File: src/rtl/div_sched_pkg.sv
// Shared types and constants for the divider job scheduler.
// FSM encoding, error codes and the post-start fini blanking length.
package div_sched_pkg;

    typedef enum logic [1:0] {
        ST_IDLE  = 2'd0,
        ST_ISSUE = 2'd1,
        ST_WAIT  = 2'd2,
        ST_RESP  = 2'd3
    } state_t;

    localparam logic [1:0] ERR_NONE = 2'b00;
    localparam logic [1:0] ERR_DIVZ = 2'b01;
    localparam logic [1:0] ERR_TMO  = 2'b10;

    // The divider keeps fini high from the previous job for this many WAIT cycles.
    localparam int BLANK_CYCLES = 2;

endpackage

File: src/rtl/div_rr_arbiter.sv
// Round-robin grant: first requester at or after ptr_i, wrapping past NREQ-1.
// Latency: combinational. Backpressure: none, the caller decides when to take the grant.
// Produces a one-hot grant, its index and an any-request flag.
module div_rr_arbiter #(
    parameter int NREQ = 2,
    parameter int IDW  = 3
) (
    input  logic [NREQ-1:0] req_i,
    input  logic [IDW-1:0]  ptr_i,
    output logic [NREQ-1:0] gnt_o,
    output logic [IDW-1:0]  idx_o,
    output logic            vld_o
);

    logic           hi_found;
    logic [IDW-1:0] hi_idx;
    logic           lo_found;
    logic [IDW-1:0] lo_idx;

    always_comb begin
        hi_found = 1'b0;
        hi_idx   = '0;
        lo_found = 1'b0;
        lo_idx   = '0;
        // Descending scan leaves the lowest matching index in each candidate.
        for (int j = NREQ - 1; j >= 0; j--) begin
            if (req_i[j]) begin
                lo_found = 1'b1;
                lo_idx   = IDW'(j);
                if (j >= int'(ptr_i)) begin
                    hi_found = 1'b1;
                    hi_idx   = IDW'(j);
                end
            end
        end
        vld_o = lo_found;
        idx_o = hi_found ? hi_idx : lo_idx;
        gnt_o = '0;
        for (int j = 0; j < NREQ; j++) begin
            gnt_o[j] = lo_found && (int'(idx_o) == j);
        end
    end

endmodule

File: src/rtl/div_job_scheduler.sv
// Shares one serial divider between NREQ requesters; tagged result on a valid/ready channel.
// Latency: accept T, start T+1, result after divider fini (>= T+5); divide-by-zero answers at T+1.
// Backpressure: result held in RESP until rsp_ready_i; no accept while busy. Option: DIV_SCHED_TIMEOUT_EN.
module div_job_scheduler
    import div_sched_pkg::*;
#(
    parameter int NREQ           = 2,
    parameter int XLEN           = 32,
    parameter int IDW            = 3,
    parameter int TIMEOUT_CYCLES = 64
) (
    input  logic                 clk_i,
    input  logic                 reset_i,
    input  logic [NREQ-1:0]      req_valid_i,
    output logic [NREQ-1:0]      req_ready_o,
    input  logic [NREQ*XLEN-1:0] req_dividend_i,
    input  logic [NREQ*XLEN-1:0] req_divisor_i,
    output logic                 rsp_valid_o,
    input  logic                 rsp_ready_i,
    output logic [IDW-1:0]       rsp_id_o,
    output logic [XLEN-1:0]      rsp_quotient_o,
    output logic [XLEN-1:0]      rsp_remainder_o,
    output logic [1:0]           rsp_err_o,
    output logic                 div_start_o,
    output logic [XLEN-1:0]      div_dividend_o,
    output logic [XLEN-1:0]      div_divisor_o,
    input  logic                 div_fini_i,
    input  logic [XLEN-1:0]      div_quotient_i,
    input  logic [XLEN-1:0]      div_remainder_i,
    output logic                 busy_o,
    output logic [15:0]          jobs_done_o
);

    state_t          state_q;
    logic [IDW-1:0]  rr_q;
    logic [IDW-1:0]  owner_q;
    logic [XLEN-1:0] dividend_q;
    logic [XLEN-1:0] divisor_q;
    logic [XLEN-1:0] quot_q;
    logic [XLEN-1:0] rem_q;
    logic [1:0]      err_q;
    logic            rsp_valid_q;
    logic [15:0]     jobs_q;
    logic [1:0]      blank_q;
    logic            fini_seen_q;

    logic [NREQ-1:0] gnt;
    logic [IDW-1:0]  gnt_idx;
    logic            gnt_vld;
    logic [XLEN-1:0] sel_dividend;
    logic [XLEN-1:0] sel_divisor;
    logic [IDW-1:0]  rr_d;
    logic [15:0]     jobs_d;
    logic            blank_done;
    logic            fini_valid;

`ifdef DIV_SCHED_TIMEOUT_EN
    localparam int TMO_W = $clog2(TIMEOUT_CYCLES + 1);
    logic [TMO_W-1:0] wait_cnt_q;
`endif

    div_rr_arbiter #(
        .NREQ (NREQ),
        .IDW  (IDW)
    ) u_arb (
        .req_i (req_valid_i),
        .ptr_i (rr_q),
        .gnt_o (gnt),
        .idx_o (gnt_idx),
        .vld_o (gnt_vld)
    );

    always_comb begin
        sel_dividend = '0;
        sel_divisor  = '0;
        for (int k = 0; k < NREQ; k++) begin
            if (gnt[k]) begin
                sel_dividend = req_dividend_i[k*XLEN +: XLEN];
                sel_divisor  = req_divisor_i[k*XLEN +: XLEN];
            end
        end
    end

    assign rr_d       = (owner_q == IDW'(NREQ - 1)) ? '0 : owner_q + IDW'(1);
    assign jobs_d     = jobs_q + 16'd1;
    assign blank_done = (blank_q == 2'(BLANK_CYCLES));
    // Only a fini that has been seen low since start belongs to this job.
    assign fini_valid = blank_done && fini_seen_q && div_fini_i;

    always_ff @(posedge clk_i) begin
        if (reset_i) begin
            state_q     <= ST_IDLE;
            rr_q        <= '0;
            owner_q     <= '0;
            dividend_q  <= '0;
            divisor_q   <= '0;
            quot_q      <= '0;
            rem_q       <= '0;
            err_q       <= ERR_NONE;
            rsp_valid_q <= 1'b0;
            jobs_q      <= '0;
            blank_q     <= '0;
            fini_seen_q <= 1'b0;
`ifdef DIV_SCHED_TIMEOUT_EN
            wait_cnt_q  <= '0;
`endif
        end else begin
            case (state_q)
                ST_IDLE: begin
                    if (gnt_vld) begin
                        owner_q    <= gnt_idx;
                        dividend_q <= sel_dividend;
                        divisor_q  <= sel_divisor;
                        if (sel_divisor == '0) begin
                            quot_q      <= '1;
                            rem_q       <= sel_dividend;
                            err_q       <= ERR_DIVZ;
                            rsp_valid_q <= 1'b1;
                            state_q     <= ST_RESP;
                        end else begin
                            state_q <= ST_ISSUE;
                        end
                    end
                end
                ST_ISSUE: begin
                    blank_q     <= '0;
                    fini_seen_q <= 1'b0;
`ifdef DIV_SCHED_TIMEOUT_EN
                    wait_cnt_q  <= '0;
`endif
                    state_q     <= ST_WAIT;
                end
                ST_WAIT: begin
                    if (!div_fini_i) begin
                        fini_seen_q <= 1'b1;
                    end
                    if (!blank_done) begin
                        blank_q <= blank_q + 2'd1;
                    end
`ifdef DIV_SCHED_TIMEOUT_EN
                    wait_cnt_q <= wait_cnt_q + TMO_W'(1);
`endif
                    if (fini_valid) begin
                        quot_q      <= div_quotient_i;
                        rem_q       <= div_remainder_i;
                        err_q       <= ERR_NONE;
                        rsp_valid_q <= 1'b1;
                        state_q     <= ST_RESP;
                    end
`ifdef DIV_SCHED_TIMEOUT_EN
                    else if (wait_cnt_q == TMO_W'(TIMEOUT_CYCLES - 1)) begin
                        quot_q      <= '0;
                        rem_q       <= '0;
                        err_q       <= ERR_TMO;
                        rsp_valid_q <= 1'b1;
                        state_q     <= ST_RESP;
                    end
`endif
                end
                ST_RESP: begin
                    if (rsp_ready_i) begin
                        rsp_valid_q <= 1'b0;
                        jobs_q      <= jobs_d;
                        rr_q        <= rr_d;
                        state_q     <= ST_IDLE;
                    end
                end
                default: state_q <= ST_IDLE;
            endcase
        end
    end

    assign req_ready_o     = (state_q == ST_IDLE && !reset_i) ? gnt : '0;
    assign div_start_o     = (state_q == ST_ISSUE) && !reset_i;
    assign div_dividend_o  = dividend_q;
    assign div_divisor_o   = divisor_q;
    assign rsp_valid_o     = rsp_valid_q;
    assign rsp_id_o        = owner_q;
    assign rsp_quotient_o  = quot_q;
    assign rsp_remainder_o = rem_q;
    assign rsp_err_o       = err_q;
    assign busy_o          = (state_q != ST_IDLE);
    assign jobs_done_o     = jobs_q;

endmodule

File: config.mk
export PLATFORM = ihp-sg13g2
export DESIGN_NAME = div_job_scheduler
export DESIGN_NICKNAME = d
export VERILOG_FILES = /design/src/rtl/div_sched_pkg.sv /design/src/rtl/div_rr_arbiter.sv /design/src/rtl/div_job_scheduler.sv
export SDC_FILE = /design/constraint.sdc
export NUM_CORES = 1
export LEC_CHECK = 0
export ABC_AREA = 1
export BUFFER_PORTS_ARGS = -buffer_cell sg13g2_buf_2
export CORE_AREA = 25 25 193 196
export CTS_CLUSTER_DIAMETER = 30
export DETAILED_ROUTE_END_ITERATION = 16
export DIE_AREA = 0 0 218 221
export PLACE_DENSITY = 0.88
export REMOVE_ABC_BUFFERS = 1
export SLEW_MARGIN = 5
export SYNTH_ARGS = -nofsm -noshare
export SYNTH_HDL_FRONTEND = slang
export SYNTH_HIERARCHICAL = 1
export SYNTH_SLANG_ARGS = --single-unit
File: constraint.sdc
create_clock -name clk_i -period 2.1 [get_ports clk_i]
set_input_delay 0.42 -clock clk_i [delete_from_list [all_inputs] [get_ports clk_i]]
set_output_delay 0.42 -clock clk_i [all_outputs]
set_load 0.1 [all_outputs]
==> run metrics, run 1 <==
Clock transition at path regs about 0.020 ns; crit end category register; die area ~48,000 um^2; PD cells 778 nW/um^2; max cap viols 0; crit path DAT 2.30 ns; vias in the first global route around 8,300; Max-Slew Margin vs Limit between 80% and 90%; power after layout between 0.015 and 0.02 W; FF/Latch Area between 7000 and 8000 um^2; Leak 596 nW; Vias/cell 5.47; TritonCTS clock tree built; DP Wirelength roughly 34,000 um; n_diodes 0; largest net degree at the start of global routing 17; RSZ-0062 raised after global routing true; Hold Violations, Final 0; Post-route DRC 0; Worst-Skew Late Latency roughly 0.37 ns; # rows 44; reg2reg path depth 24; failing checks fanout limit; Peak VDD IR between 9 and 10 mV; # H-tree levels 5; fin crit share 98.0%; worst hold endpoint jobs_done_o[2]$_SDFFE_PP0P_; initial core utilization 49.8%; Place WS -0.253 ns; Num CTS Buffers 49; count of cell types in the netlist 27; Top delay family on crit path buffers and inverters; routability cong. 0.603; actual slew at the worst max-slew pin around 0.28 ns; filler cell count roughly 1,200; Setup Skew between 0.007 and 0.008 ns; tap cells 0; fmax slightly below 0.5 GHz; Tot GR Track Use between 10% and 20%; HP Start reset_i; Critical Path RT 2.35 ns; critical path class reg -> reg; footprint of the multi-input gates about 5500 um^2; die height ~220 um; hold path cells 2; final setup violating endpoints 0; Area Growth Syn to Fin 51.7%; final WL about 42,000 um; Seq/Total Area, Yosys a little under three fifths; CP bufs+invs 18; cell count after synthesis 901; Initial DRT Pass Iterations 4; core area around 28,000 um^2; initial antenna violation count 0; nets@finish 1,759; first-pass GRT wire length just over 60,000 um; I/O pin cnt approximately 350; Post-Syn Area ~14,000 um^2; max-fanout violation count 1; Die X 218 um; CP max stage cell dfrbpq_2; crit-path max cell delay approximately 0.19 ns; maximum fanout along the worst path 8; Port Buffers 350; clk sinks 157; Levels on crit path 24; PnR worst setup slack roughly 0.042 ns; startpoint type of the worst setup path register; DRT iter0 DRCs roughly 490; worst path cell trace inv_2 -> nor3_2 -> nor2b_1 -> nor2b_2 -> nor2_2 -> buf_8 -> buf_16 -> a22oi_1 -> buf_1 -> buf_1 -> buf_1 -> buf_1 -> buf_1 -> buf_1 -> buf_1 -> buf_1 -> buf_1 -> buf_1 -> buf_1 -> buf_1 -> buf_1 -> buf_1 -> buf_1 -> a21oi_2; Avg Cell Area, Syn around 15 um^2; r2r startpoint rr_q[0]$_SDFFE_PP0P_; clk root buf buf_8; reg-to-reg slack, setup about 0.042 ns; Synthesis Warnings 4; share of cells above drive strength 1 29.8%; number of synthesized register bits ~160; antenna viol nets, final 0; Clock Path Buffers 3; Critical Path Most Common Cell buf_1; Final Max Slew Viols 0; Reg-to-Reg End div_divisor_o[13]$_SDFFE_PP0P_; hold crit path type in -> reg; drt wl/cell 27.2 um; via count ~8,500; status finished, violations left; Period minus WS final 2.06 ns; grt ovf 0
-- per-stage QoR --
stage                     util, %  setup TNS (ns)  hold WS (ns)  instances  area, um^2
final                        75.6               0         0.263       1562       21100
after global routing         75.6           -1.21         0.248       1562       21100
after CTS                    74.4               0         0.245       1540       20700
after detailed placement     68.8           -5.78         0.284       1486       19200
after global placement       68.8           -3.38         0.280       1485       19200
after floorplan                 -         -290.80         0.271        983       14400
-- cell usage in the layout (no fill, tap or decap), types with 3 or more instances in the layout --
cell and n:
buf_2 363, nor2_1 158, tiehi 157, dfrbpq_1 156
nand2_1 140, a21oi_1 138, buf_1 130, o21ai_1 76
a22oi_1 66, buf_8 54, inv_1 29, buf_16 21
nor3_1 14, nand4_1 10, buf_4 8, nor2_2 7
nand3_1 5, nor2b_1 5, nand2_2 4, nand2b_1 4
nor3_2 3, tielo 3
-- final cells by class --
cell class,count,share of cell area [%]
clock buffers,49,7.14
flip-flops and latches,157,36.5
clock inverters,3,0.0775
repair buffers,527,24.1
inverters,27,0.706
multi-input cells,639,26.0
tie cells,160,5.51
-- logic make-up (layout without fill, tap and decap cells) --
logic type / Yosys count / count (layout) / share of synthesized area, %
flip-flops: 157 / 157 / 55.4
XOR/XNOR: 1 / 1 / 0.105
AO/OA/AOI/OAI: 283 / 283 / 19.4
other: 3 / 160 / 0.157
buffers and inverters: 102 / 606 / 5.35
AND/OR/NAND/NOR: 355 / 355 / 19.6
-- power by group --
| group | internal [W] | switching (W) |
|---|---|---|
| Sequential | 0.00543 | 0.000357 |
| Clock | 0.00226 | 0.00101 |
| Combinational | 0.00194 | 0.00539 |
-- repair_timing --
item                       4_1_cts  5_1_grt
pin swaps                        3       17
setup endpoints to repair        5       64
hold buffers                     0        0
setup buffers                    2       23
gates resized for setup          4       26
-- cell usage after synthesis --
cell,count,area (um^2)
nand3_1,5,45.4
nor2b_2,2,25.4
buf_1,62,450
nand2_1,143,1040
nand4_1,10,109
nor3_2,3,49.0
inv_2,1,7.26
nand2_2,1,10.9
tielo,2,14.5
nand2b_1,4,36.3
buf_2,10,90.7
a21oi_1,140,1270
tiehi,1,7.26
xnor2_1,1,14.5
nor2_2,2,21.8
a21o_1,1,12.7
nor3_1,14,127
buf_8,1,23.6
nor2b_1,5,45.4
buf_4,2,29.0
nor2_1,163,1180
inv_1,26,142
o21ai_1,76,689
dfrbpq_1,157,7690
a22oi_1,66,716
and2_1,2,18.1
and3_1,1,12.7
-- layer usage --
metal	share of wire, %	wire length [um]	GRT usage (%)
Metal5	0	0	0
Metal2	53	22600	28.6
Metal3	42	17800	17.1
Metal4	4.8	2050	0.240
-- worst register-to-register path, stage delays in order (launching register included) --
cell,delay [ns]
dfrbpq_2,0.19
inv_2,0.03
nor3_2,0.13
nor2b_1,0.07
nor2b_2,0.09
nor2_2,0.06
buf_8,0.10
buf_16,0.08
a22oi_1,0.10
buf_1,0.09
buf_1,0.06
buf_1,0.06
buf_1,0.06
buf_1,0.07
buf_1,0.07
buf_1,0.06
buf_1,0.06
buf_1,0.07
buf_1,0.08
buf_1,0.07
buf_1,0.07
buf_1,0.07
buf_1,0.06
buf_1,0.07
a21oi_2,0.04
-- state kept, by name, summed over array words and instances, names as in the netlist, 2 cells and up --
name,cells
rsp_id_o,3
state_q,2
rsp_remainder_o,32
jobs_done_o,16
rr_q,3
div_divisor_o,32
rsp_quotient_o,32
blank_q,2
div_dividend_o,32
-- worst max-delay path by stage --
stage / start / to
after floorplan: req_valid_i[0] / rsp_quotient_o[0]$_SDFFE_PP0P_
after global placement: req_valid_i[0] / rsp_quotient_o[31]$_SDFFE_PP0P_
after detailed placement: req_valid_i[0] / rsp_quotient_o[29]$_SDFFE_PP0P_
after CTS: rr_q[0]$_SDFFE_PP0P_ / rsp_quotient_o[29]$_SDFFE_PP0P_
after global routing: rr_q[0]$_SDFFE_PP0P_ / div_divisor_o[13]$_SDFFE_PP0P_
final: rr_q[0]$_SDFFE_PP0P_ / div_divisor_o[13]$_SDFFE_PP0P_
(Power assumes the default switching activity.)
==> inputs of run 2 (changes only) <==
CTS_BUF_LIST = sg13g2_buf_2   (was unset)
==> run metrics, run 2 (synthesis results as in run 1) <==
clk sinks ~160; Top delay family on crit path buffers and inverters; initial antenna violation count 0; crit path DAT about 2.5 ns; clock share of power under 10%; final WL 41,300 um; HP Start reset_i; Period minus WS final around 2.2 ns; fin crit share 103%; post-route cell area around 20,000 um^2; share of cells above drive strength 1 between 30% and 40%; reg-to-reg slack, setup -0.07 ns; actual slew at the worst max-slew pin about 0.27 ns; DP Area 19,200 um^2; Post-route DRC 0; CP bufs+invs 19; first-pass GRT wire length ~59,000 um; Comb pwr share 51.2%; Peak VDD IR slightly above 8 mV; power after layout around 0.014 W; DP Wirelength approximately 34,000 um; die height between 200 and 250 um; core area 27,900 um^2; tap cells 0; Area Growth Syn to Fin 43.7%; Final Max Slew Viols 0; Critical Path Most Common Cell buf_1; fin cells approximately 1,600; nets@finish between 1,500 and 2,000; drt wl/cell between 20 and 30 um; DR WL Metal4 2090 um; Worst setup startpoint rr_q[0]$_SDFFE_PP0P_; Hold Violations, Final 0; die area approximately 48,000 um^2; most frequent cells in the layout buf_2 (413), nor2_1 (158), tiehi (157); Place WS -0.253 ns; max cap viols 0; I/O pin cnt between 300 and 400; Clock Path Buffers 3; TritonCTS clock tree built; startpoint type of the worst setup path register; Num CTS Buffers a little under 50; Sw Ratio between 40% and 50%; Die X 218 um; Max-Slew Margin vs Limit 89.0%; largest net degree at the start of global routing 17; # H-tree levels 5; RSZ-0062 raised after global routing true; failing checks fanout limit, setup timing; Worst-Skew Late Latency between 0.4 and 0.5 ns; via count about 8,400; setup TNS -0.0686 ns; most common cell after layout, fill and taps aside buf_2; Seq pwr share roughly 41%; antenna viol nets, final 0; status finished, violations left; routed length on Metal3 17,700 um; Tot GR Track Use 10.9%; PnR worst setup slack -0.0686 ns; Initial DRT Pass Iterations 5; filler cell count roughly 1,300; wl on Metal2 approximately 21,000 um; Critical Path RT roughly 2.4 ns; crit end category register; final setup violating endpoints 1; critical path class reg -> reg; PD cells 710 nW/um^2; routability cong. about 0.6; Setup Skew about 0.028 ns; crit-path max cell delay 0.20 ns; P_sw around 0.0064 W; r2r startpoint rr_q[0]$_SDFFE_PP0P_; # rows 44; footprint of the multi-input gates roughly 5500 um^2; clk root buf buf_2; initial core utilization roughly half; Clock transition at path regs around 0.060 ns; Leak between 600 and 700 nW; DR top layer Metal5; Port Buffers between 300 and 400; grt ovf 0; n_diodes 0; hold crit path type in -> reg; CP max stage cell dfrbpq_2; Vias/cell 5.37; FF/Latch Area 7690 um^2; dpl cells 1,486; max-fanout violation count 1; maximum fanout along the worst path 8; DRT iter0 DRCs 499; fmax between 0.4 and 0.5 GHz; vias in the first global route between 8,000 and 9,000; Internal ~0.0078 W
## run 2: what timing repair did
action                     in CTS  in global routing
setup endpoints to repair       5                 65
hold buffers                    0                  0
pin swaps                       3                 15
resized for setup               4                 26
setup buffers                   2                 19
## run 2: per-layer routing
metal   track usage (%)  vias up
Metal3             16.9      272
Metal2             27.8     3773
Metal1                -     4319
Metal4            0.175        2
Metal5                0        -
## run 2: final timing paths
| path | cells past startpoint | to |
|---|---|---|
| worst max-delay path | 25 | div_divisor_o[13]$_SDFFE_PP0P_ |
| worst min register to register | 2 | rsp_err_o[0]$_SDFFE_PP0P_ |
| worst min-delay path | 2 | jobs_done_o[2]$_SDFFE_PP0P_ |
| worst max register to register | 25 | div_divisor_o[13]$_SDFFE_PP0P_ |
## run 2: worst reg2reg max path: stages (launching register included)
cell and delay, ns:
dfrbpq_2 0.20, inv_2 0.03, nor3_2 0.10, nor2b_1 0.06, nor2b_2 0.09, nor2_2 0.07, buf_8 0.10, buf_8 0.09
a22oi_1 0.13, buf_1 0.11, buf_1 0.06, buf_1 0.06, buf_1 0.06, buf_1 0.06, buf_1 0.06, buf_1 0.06
buf_1 0.07, buf_1 0.07, buf_1 0.08, buf_1 0.07, buf_1 0.08, buf_1 0.07, buf_1 0.08, buf_1 0.09
buf_1 0.07, a21oi_1 0.05
## run 2: cell type report
type | instances | share of cell area, %
Sequential cell | 157 | 38.6
Multi-Input combinational cell | 639 | 27.5
Timing Repair Buffer | 524 | 25.1
Tie cell | 160 | 5.82
Clock buffer | 49 | 2.23
Inverter | 27 | 0.746
Clock inverter | 3 | 0.0818
## run 2: metrics by stage
stage	hold slack (ns)	utilization, %
floorplan	0.271	-
global placement	0.280	68.8
detailed placement	0.284	68.8
CTS	0.167	70.6
global route	0.120	71.6
finish	0.177	71.6
## run 2: power groups by stage
stage	clock, W	combinational, W	sequential (W)
6_report	0.00118	0.00726	0.00574
3_5_place_dp	0	0.00710	0.00581
4_1_cts	0.00118	0.00712	0.00574
5_1_grt	0.00131	0.00766	0.00580
3_3_place_gp	0	0.00699	0.00578
2_1_floorplan	0	0.00167	0.00849
==> inputs of run 3 (changes only) <==
CORE_AREA = 18 18 186 189   (was 25 25 193 196)
DIE_AREA = 0 0 204 207   (was 0 0 218 221)
SKIP_CTS_REPAIR_TIMING = 1   (was unset)
==> run metrics, run 3 (synthesis results as in run 1) <==
P_sw around 0.0064 W; TritonCTS clock tree built; most frequent cells in the layout buf_2 (417), nor2_1 (158), tiehi (157); core area 28,500 um^2; Max-Slew Margin vs Limit 89.9%; RSZ-0062 raised after global routing true; Initial DRT Pass Iterations 5; filler cell count roughly 1,300; Tot GR Track Use roughly an eighth; Internal about 0.0079 W; antenna viol nets, final 0; status finished, violations left; initial core utilization 48.7%; # H-tree levels 5; I/O pin cnt about 350; footprint of the multi-input gates about 5600 um^2; die area between 40,000 and 50,000 um^2; final hold slack around 0.21 ns; fmax ~0.47 GHz; Final Max Slew Viols 0; Clock Path Buffers 3; Setup Skew between 0.02 and 0.025 ns; initial antenna violation count 0; max-fanout violation count 1; clock share of power approximately 8.1%; HP Start reset_i; tap cells 0; DP Area between 15,000 and 20,000 um^2; Vias/cell around 5.4; final WL 38,900 um; hold crit path type in -> reg; max cap viols 0; grt ovf 0; nets@finish 1,760; Num CTS Buffers about 50; n_diodes 0; crit end category register; actual slew at the worst max-slew pin ~0.25 ns; Die X roughly 200 um; Seq pwr share 40.1%; via count approximately 8,400; PD cells about 710 nW/um^2; die height just over 200 um; clk sinks 157; failing checks fanout limit, setup timing; vias in the first global route 8,256; Worst-Skew Late Latency 0.44 ns; Comb pwr share approximately 52%; hold path cells 2; Leak about 660 nW; first-pass GRT wire length between 50,000 and 60,000 um; drt wl/cell around 25 um; Reg-to-Reg End div_divisor_o[10]$_SDFFE_PP0P_; maximum fanout along the worst path 8; critical path class reg -> reg; share of cells above drive strength 1 approximately a third; FF/Latch Area 7690 um^2; Post-route DRC 0; Peak VDD IR ~9.4 mV; r2r startpoint rr_q[1]$_SDFFE_PP0P_; worst hold endpoint rsp_remainder_o[8]$_SDFFE_PP0P_; fin crit share 101%; DP Wirelength about 32,000 um; # rows 45; reg-to-reg slack, setup -0.01 ns; crit path DAT around 2.4 ns; Port Buffers 350; most common cell after layout, fill and taps aside buf_2; Area Growth Syn to Fin 45.2%; Critical Path RT ~2.4 ns; fin util a little over two thirds; Sw Ratio about 45%; final setup violating endpoints 1; clk root buf buf_2; startpoint type of the worst setup path register; Place WS -0.182 ns; post-route cell area between 20,000 and 25,000 um^2; routability cong. between 0.5 and 0.6; Hold Violations, Final 0; largest net degree at the start of global routing 17; Clock transition at path regs about 0.060 ns; reg2reg path depth 23; Period minus WS final about 2.1 ns; DRT iter0 DRCs 541; PnR worst setup slack -0.0124 ns
run 3: cell type report:
class                           instances  share of cell area (%)
Multi-Input combinational cell        639                    27.8
Clock inverter                          3                  0.0810
Timing Repair Buffer                  528                    25.3
Sequential cell                       157                    38.2
Tie cell                              160                    5.76
Inverter                               27                   0.738
Clock buffer                           49                    2.21
run 3: through the flow:
| step | instances | TNS, ns | total power [W] |
|---|---|---|---|
| 3_5_place_dp | 1494 | -7.83 | 0.0128 |
| 2_1_floorplan | 983 | -290.80 | 0.0102 |
| 5_1_grt | 1563 | -3.59 | 0.0149 |
| 4_1_cts | 1546 | -0.000587 | 0.0139 |
| 3_3_place_gp | 1494 | -3.42 | 0.0127 |
| 6_report | 1563 | -0.0124 | 0.0144 |
run 3: worst max-delay path, cell delays in order, from the launching register on:
cell and delay (ns):
dfrbpq_1 0.20, nor3_2 0.12, nor2b_1 0.06, nor2b_2 0.11, nor2_2 0.07, buf_8 0.10, buf_16 0.08, buf_8 0.07
a22oi_1 0.10, buf_1 0.10, buf_1 0.07, buf_1 0.06, buf_1 0.07, buf_1 0.06, buf_1 0.07, buf_1 0.08
buf_1 0.07, buf_1 0.06, buf_1 0.07, buf_1 0.08, buf_1 0.07, buf_1 0.07, buf_1 0.09, a21oi_2 0.06
run 3: power groups by stage:
stage	sequential, W	combinational, W	clock, W
6_report	0.00575	0.00744	0.00116
2_1_floorplan	0.00849	0.00167	0
4_1_cts	0.00575	0.00701	0.00117
3_5_place_dp	0.00581	0.00700	0
5_1_grt	0.00582	0.00781	0.00130
3_3_place_gp	0.00577	0.00689	0
run 3: how the worst max path moves through the flow:
| stage | endpoint | slack (ns) | start | cells after the start |
|---|---|---|---|---|
| 2_1_floorplan | rsp_quotient_o[0]$_SDFFE_PP0P_ | -2.69 | req_valid_i[0] | 13 |
| 3_3_place_gp | rsp_remainder_o[30]$_SDFFE_PP0P_ | -0.1 | req_valid_i[0] | 18 |
| 3_5_place_dp | rsp_remainder_o[12]$_SDFFE_PP0P_ | -0.18 | req_valid_i[0] | 18 |
| 4_1_cts | rsp_remainder_o[12]$_SDFFE_PP0P_ | -0.0006 | rr_q[0]$_SDFFE_PP0P_ | 19 |
| 5_1_grt | div_divisor_o[10]$_SDFFE_PP0P_ | -0.11 | rr_q[0]$_SDFFE_PP0P_ | 24 |
| 6_report | div_divisor_o[10]$_SDFFE_PP0P_ | -0.01 | rr_q[1]$_SDFFE_PP0P_ | 23 |
run 3: metal layers:
| metal | vias up | global-route usage (%) | wire length [um] |
|---|---|---|---|
| Metal4 | 10 | 0.237 | 1930 |
| Metal3 | 318 | 17.4 | 15900 |
| Metal1 | 4330 | - | - |
| Metal5 | - | 0 | 57 |
| Metal2 | 3766 | 31.3 | 21000 |
